===== src/rtl/add_pipe_if.sv =====
// add_pipe_if: operand/result bus for add_pipe.
// Carries the input handshake (A, B, in_valid, in_ready, acc_en, acc_clr)
// and the output handshake (C, carry, out_valid, out_ready) plus the
// completed-transfer counter. The slave modport is the adder's view and the
// master modport is the stimulus/checker view.
interface add_pipe_if #(
    parameter int WIDTH = 16,
    parameter int CNT_W = 8
);
    logic [WIDTH-1:0] A;
    logic [WIDTH-1:0] B;
    logic             in_valid;
    logic             in_ready;
    logic             acc_en;
    logic             acc_clr;
    logic [WIDTH-1:0] C;
    logic             carry;
    logic             out_valid;
    logic             out_ready;
    logic [CNT_W-1:0] count;

    modport slave (
        input  A, B, in_valid, acc_en, acc_clr, out_ready,
        output in_ready, C, carry, out_valid, count
    );

    modport master (
        output A, B, in_valid, acc_en, acc_clr, out_ready,
        input  in_ready, C, carry, out_valid, count
    );
endinterface


===== src/rtl/add_pipe.sv =====
// add_pipe: registered multi-stage unsigned adder with valid/ready flow
// control on both sides, an accumulate mode and a wrapping count of
// completed output transfers.
//
// Stage 0 computes the (WIDTH+1)-bit sum; later stages only move it along.
// Each stage may load whenever it is empty or its downstream neighbour is
// loading, so a full pipe with out_ready=1 still accepts a new input every
// cycle.
//
// Build option: define ADD_PIPE_SATURATE_EN to clamp overflowing sums to all
// ones (carry still 1); the accumulator then saturates as well and stays
// there until acc_clr. Without it, sums wrap modulo 2^WIDTH.
module add_pipe #(
    parameter int WIDTH  = 16,
    parameter int STAGES = 2,
    parameter int CNT_W  = 8
) (
    input  logic       clk,
    input  logic       rst,
    add_pipe_if.slave  bus
);

    localparam logic [WIDTH-1:0] ALL_ONES = {WIDTH{1'b1}};

    generate
        if (STAGES < 1 || STAGES > 4) begin : g_bad_stages
            $error("add_pipe: STAGES must be in 1..4");
        end
    endgenerate

    // Pipeline state: valid bit and {carry, C} per stage.
    logic [STAGES-1:0] r_valid;
    logic [WIDTH:0]    r_data [STAGES];
    logic [WIDTH-1:0]  r_acc;
    logic [CNT_W-1:0]  r_count;

    logic [STAGES:0]   w_ready;
    logic [WIDTH-1:0]  w_acc_base;
    logic [WIDTH:0]    w_raw_sum;
    logic [WIDTH:0]    w_sum;
    logic              w_in_xfer;
    logic              w_out_xfer;

    // Overflow policy applied to the raw stage-0 sum.
    function automatic logic [WIDTH:0] apply_overflow(input logic [WIDTH:0] s);
`ifdef ADD_PIPE_SATURATE_EN
        if (s[WIDTH]) begin
            return {1'b1, ALL_ONES};
        end else begin
            return s;
        end
`else
        return s;
`endif
    endfunction

    // Back-to-front ready chain: a stage can load if it is empty or the next one loads.
    always_comb begin
        logic w_chain;
        w_ready          = '0;
        w_chain          = bus.out_ready;
        w_ready[STAGES]  = w_chain;
        for (int i = STAGES - 1; i >= 0; i--) begin
            w_chain    = ~r_valid[i] | w_chain;
            w_ready[i] = w_chain;
        end
    end

    // Stage-0 adder: plain A+B, or accumulator (optionally cleared first) plus A.
    always_comb begin
        if (bus.acc_clr) begin
            w_acc_base = '0;
        end else begin
            w_acc_base = r_acc;
        end
        if (bus.acc_en) begin
            w_raw_sum = {1'b0, w_acc_base} + {1'b0, bus.A};
        end else begin
            w_raw_sum = {1'b0, bus.A} + {1'b0, bus.B};
        end
        w_sum = apply_overflow(w_raw_sum);
    end

    assign w_in_xfer  = bus.in_valid & w_ready[0];
    assign w_out_xfer = r_valid[STAGES-1] & bus.out_ready;

    // Pipeline registers: load on ready, data only captured when upstream is valid.
    always_ff @(posedge clk or posedge rst) begin
        if (rst) begin
            r_valid <= '0;
            for (int i = 0; i < STAGES; i++) begin
                r_data[i] <= '0;
            end
        end else begin
            if (w_ready[0]) begin
                r_valid[0] <= bus.in_valid;
                if (bus.in_valid) begin
                    r_data[0] <= w_sum;
                end
            end
            for (int i = 1; i < STAGES; i++) begin
                if (w_ready[i]) begin
                    r_valid[i] <= r_valid[i-1];
                    if (r_valid[i-1]) begin
                        r_data[i] <= r_data[i-1];
                    end
                end
            end
        end
    end

    // Accumulator: changes only on an accepted input.
    always_ff @(posedge clk or posedge rst) begin
        if (rst) begin
            r_acc <= '0;
        end else if (w_in_xfer) begin
            if (bus.acc_en) begin
                r_acc <= w_sum[WIDTH-1:0];
            end else if (bus.acc_clr) begin
                r_acc <= '0;
            end
        end
    end

    // Completed-output counter, wraps naturally at 2^CNT_W.
    always_ff @(posedge clk or posedge rst) begin
        if (rst) begin
            r_count <= '0;
        end else if (w_out_xfer) begin
            r_count <= r_count + CNT_W'(1);
        end
    end

    // in_ready is held low while reset is asserted.
    assign bus.in_ready  = w_ready[0] & ~rst;
    assign bus.C         = r_data[STAGES-1][WIDTH-1:0];
    assign bus.carry     = r_data[STAGES-1][WIDTH];
    assign bus.out_valid = r_valid[STAGES-1];
    assign bus.count     = r_count;

endmodule

===== src/flat_wrapper.sv =====
// flat-port wrapper written by rule: the top's interface ports become plain ports
module add_pipe_flat 
#(
    parameter int WIDTH  = 16,
    parameter int STAGES = 2,
    parameter int CNT_W  = 8
)
  (clk, rst, bus_A, bus_B, bus_in_valid, bus_acc_en, bus_acc_clr, bus_out_ready, bus_in_ready, bus_C, bus_carry, bus_out_valid, bus_count);
  add_pipe_if #(.WIDTH(WIDTH), .CNT_W(CNT_W)) bus_i ();
  input  logic clk;
  input  logic rst;
  input wire logic [$bits(bus_i.A)-1:0] bus_A;
  input wire logic [$bits(bus_i.B)-1:0] bus_B;
  input wire logic [$bits(bus_i.in_valid)-1:0] bus_in_valid;
  input wire logic [$bits(bus_i.acc_en)-1:0] bus_acc_en;
  input wire logic [$bits(bus_i.acc_clr)-1:0] bus_acc_clr;
  input wire logic [$bits(bus_i.out_ready)-1:0] bus_out_ready;
  output wire logic [$bits(bus_i.in_ready)-1:0] bus_in_ready;
  output wire logic [$bits(bus_i.C)-1:0] bus_C;
  output wire logic [$bits(bus_i.carry)-1:0] bus_carry;
  output wire logic [$bits(bus_i.out_valid)-1:0] bus_out_valid;
  output wire logic [$bits(bus_i.count)-1:0] bus_count;
  assign bus_i.A = bus_A;
  assign bus_i.B = bus_B;
  assign bus_i.in_valid = bus_in_valid;
  assign bus_i.acc_en = bus_acc_en;
  assign bus_i.acc_clr = bus_acc_clr;
  assign bus_i.out_ready = bus_out_ready;
  assign bus_in_ready = bus_i.in_ready;
  assign bus_C = bus_i.C;
  assign bus_carry = bus_i.carry;
  assign bus_out_valid = bus_i.out_valid;
  assign bus_count = bus_i.count;
  add_pipe #(.WIDTH(WIDTH), .STAGES(STAGES), .CNT_W(CNT_W)) u_core (.clk(clk), .rst(rst), .bus(bus_i));
endmodule

===== config.mk =====
export PLATFORM = ihp-sg13g2
export DESIGN_NAME = add_pipe_flat
export DESIGN_NICKNAME = d
export VERILOG_FILES = /design/src/rtl/add_pipe_if.sv /design/src/rtl/add_pipe.sv /design/src/flat_wrapper.sv
export SDC_FILE = /design/constraint.sdc
export NUM_CORES = 1
export LEC_CHECK = 0
export ABC_CLOCK_PERIOD_IN_PS = 3600
export BUFFER_PORTS_ARGS = -buffer_cell sg13g2_buf_4
export CORE_ASPECT_RATIO = 0.75
export CORE_MARGIN = 20
export CORE_UTILIZATION = 47
export DETAILED_ROUTE_END_ITERATION = 8
export PLACE_DENSITY = 0.7
export RECOVER_POWER = 50
export SYNTH_ARGS = -nofsm -noshare
export SYNTH_HDL_FRONTEND = slang
export SYNTH_SLANG_ARGS = --single-unit

===== constraint.sdc =====
create_clock -name clk -period 3.6 [get_ports clk]
set_input_delay 0.36 -clock clk [delete_from_list [all_inputs] [get_ports clk]]
set_output_delay 0.36 -clock clk [all_outputs]
set_load 0.005 [all_outputs]

==> summary.md <==
| Metric | Value |
|---|---|
| Hold Crit Depth | `2` |
| Commonest cells after routing, fill and taps aside | `dfrbpq_1, buf_4, nand2_1, o21ai_1, mux2_1` |
| Maximum clock insertion buffer count | `2` |
| Clk pwr share | `23.1%` |
| Max H-tree Level | `4` |
| CTS Buf Count | `17` |
| Initial DRC Count | `104` |
| Rows | `25` |
| Vias in the first global route | `2,777` |
| Crit path kind | `input port to flop` |
| GRT Overall Usage | `6.21%` |
| Fmax | `0.512 GHz` |
| Mux contribution to synthesized area | `8.78%` |
| Setup TNS | `0 ps` |
| Post-Place Cells | `434` |
| Placed instance area | `7050 um2` |
| Cell with the largest stage delay on the worst path | `mux2_1` |
| Die area | `24,100 um2` |
| Post-route cell area | `around 7500 um2` |
| Final min period | `between 1500 and 2000 ps` |
| Fill count | `approximately 650` |
| Max-fanout violation count | `1` |
| Largest net degree at the start of global routing | `17` |
| Post-synthesis simple-gate area fraction | `19.3%` |
| Nets | `491` |
| Worst-Skew Late Latency | `320 ps` |
| Post-CTS setup buffer count | `0` |
| Metal2 GRT Util | `about an eighth` |
| Routed vias | `2,670` |
| RD Place Congestion | `between 0.5 and 0.6` |
| Status | `complete, but fails checks` |
| Max rail drop VDD | `4090 uV` |
| ANT cells | `0` |
| Metal3 Use GR | `11.7%` |
| Hold Path Class | `input port to flop` |
| Post-Layout Cell Count | `455` |
| Mapped cell area | `slightly above 6000 um2` |
| Worst R2R Start | `u_core.r_acc[0]` |
| RSZ-0062 raised after global routing | `no` |
| Max FO, Critical Path | `8` |
| Tapcells | `0` |
| CP startpoint kind | `input port` |
| Xor/xnor cell area share of the yosys netlist | `7.49%` |
| Failing checks | `fanout limit` |
| CTS sink cnt | `60` |
| WL final | `10.7 mm` |
| Footprint of the multi-input gates | `2930 um2` |
| Final setup fails | `0` |
| Metal4 usage | `0%` |
| Largest family of logic cells by synthesized area | `simple AND/OR/NAND/NOR gates` |
| Die H | `139 um` |
| Part of the power in registers | `between 50% and 60%` |
| Sequential area share after synthesis | `47.4%` |
| NetSw | `~0.00045 W` |
| Worst reg-to-reg setup slack | `1760 ps` |
| Chip width | `173 um` |
| First-pass GRT wire length | `16.9 mm` |
| Cell count after synthesis | `375` |
| CTS resizes | `0` |
| Slew headroom | `90.7%` |
| Top cells by area, synth | `dfrbpq_1, mux2_1, xnor2_1, o21ai_1, nand2_1` |
| CTS Hold Bufs | `0` |
| Syn nets | `413` |
| Top Ports | `65` |
| Critical Path AT | `between 2000 and 2500 ps` |
| Starting Density | `roughly half` |
| Fin. Hold Viols | `0` |
| Sw frac | `20.2%` |
| Yosys top cell area share | `47.4%` |
| Hold endpoint | `u_core.r_valid[0]` |
| Synth cell types | `27` |
| Clock skew | `3.90 ps` |
| DRC Markers | `0` |
| #FFs+latches synth | `60` |
| Internal | `about 0.0018 W` |
| Antenna violations before repair | `0` |
| Root buffer cell | `buf_4` |
| Pins Over Slew Limit | `0` |
| Top Usage Layer GRT | `Metal2` |
| Fraction of layout cells with a size suffix above 1 | `between 10% and 20%` |
| Via density | `5.87` |
| IO buf count | `64` |
| Final worst path period share | `54.2%` |
| Worst-margin pin slew | `233 ps` |
| Clock slew at reported path FFs | `around 30 ps` |
| Cell area power density | `297 nW/um2` |
| TritonCTS clock tree | `built` |
| Syn_area_per_cell | `16.5 um2` |
| Static Leak | `approximately 370 nW` |
| Data required, critical path | `3800 ps` |
| R2R Path End | `u_core.r_data[30]` |
| Compound-cell area share of the yosys netlist | `11.7%` |
| Wirelength per Cell | `23.6 um` |
| Most numerous cell on the critical path | `o21ai_1` |
| Core ar. | `12,500 um2` |
| Worst path max stage delay | `260 ps` |
| Max cap viols | `0` |
| Hold Crit Start | `bus_in_valid` |
| Leading area contributor after synthesis | `dfrbpq_1` |
| Commonest non-fill, non-tap cell in the layout | `dfrbpq_1` |
| Area grow syn2layout | `20.3%` |
| Comb power frac | `20.6%` |
| Synth Warn # | `1` |
| Final HPWL DP | `approximately 8.9 mm` |
| Crit end category | `flop` |
| Reg2Reg Depth | `10` |
| Grt ovf | `0` |
| Register Area | `2940 um2` |
| CP Cell Sequence | `buf_4, buf_1, buf_1, mux2_1, o21ai_1, a21oi_1, nand3_1, a22oi_1, o21ai_1, and4_1, xnor2_1, o21ai_1` |
| Drt pass-1 iters | `4` |
| Final ANT Viol Nets | `0` |
[final cells by class]
type | count | share of cell area (%)
clock inverters | 4 | 0.292
inverters | 10 | 0.730
multi-input cells | 274 | 39.3
repair buffers | 90 | 15.0
clock buffers | 17 | 5.25
flip-flops and latches | 60 | 39.4
[per-layer routing]
layer | wire [um] | share of wire [%]
Metal2 | 5010 | 47
Metal3 | 5680 | 53
Metal4 | 63 | 0.59
Metal5 | 0 | 0
[worst max path at each step]
stage	from	end	slack (ps)	cells past startpoint
6_report	bus_acc_en	u_core.r_acc[14]	1650	12
5_1_grt	bus_acc_en	u_core.r_data[31]	1500	12
4_1_cts	bus_acc_en	u_core.r_data[31]	1680	12
3_5_place_dp	bus_acc_en	u_core.r_acc[14]	1330	12
3_3_place_gp	bus_acc_en	u_core.r_data[31]	1390	12
2_1_floorplan	bus_acc_clr	u_core.r_acc[14]	1700	13
[worst max-delay path: cells and delay by family]
family | cells | cell delay [ps]
AO/OA/AOI/OAI | 5 | 600
XOR/XNOR | 1 | 120
buffers and inverters | 3 | 470
multiplexers | 1 | 260
AND/OR/NAND/NOR | 2 | 330
[state kept, by name, summed over array words and instances, names as in the netlist]
name              cells
u_core.r_data        17
u_core.bus.C         16
u_core.r_acc         16
u_core.bus.count      8
u_core.r_valid        2
u_core.bus.carry      1
[cells in the mapped netlist]
cell / n
buf_8: 2
dfrbpq_1: 60
nor3_2: 1
xor2_1: 3
buf_1: 27
a21o_1: 4
xnor2_1: 29
nand2b_1: 8
mux2_1: 30
nand4_1: 1
a22oi_1: 5
nand2_1: 48
o21ai_1: 46
or2_1: 9
a21oi_1: 13
nor2b_1: 15
and2_1: 10
and3_1: 3
a221oi_1: 6
nand3_1: 9
or4_1: 3
nand3b_1: 6
nor3_1: 7
and4_1: 1
nor2_1: 17
inv_1: 10
buf_4: 2
[logic make-up after synthesis]
logic type,count (synthesis)
simple gates,138
compound gates,74
flops,60
buf+inv,41
xor+xnor,32
mux,30
[per-stage QoR]
step                power, W  utilization (%)  setup slack [ps]  hold WS [ps]
CTS                  0.00225             59.8              1680           193
detailed placement   0.00173             56.5              1330           276
floorplan            0.00152                -              1700           260
global placement     0.00172             56.5              1390           271
global route         0.00232             59.8              1500           186
finish               0.00222             59.8              1650           204
[power by group through the flow]
stage	Clock [W]	Combinational, W	Sequential [W]
5_1_grt	0.000547	0.000507	0.00127
3_5_place_dp	0	0.000469	0.00126
3_3_place_gp	0	0.000458	0.00126
2_1_floorplan	0	0.000291	0.00123
6_report	0.000513	0.000456	0.00125
4_1_cts	0.000522	0.000468	0.00126
(Power assumes the default switching activity.)
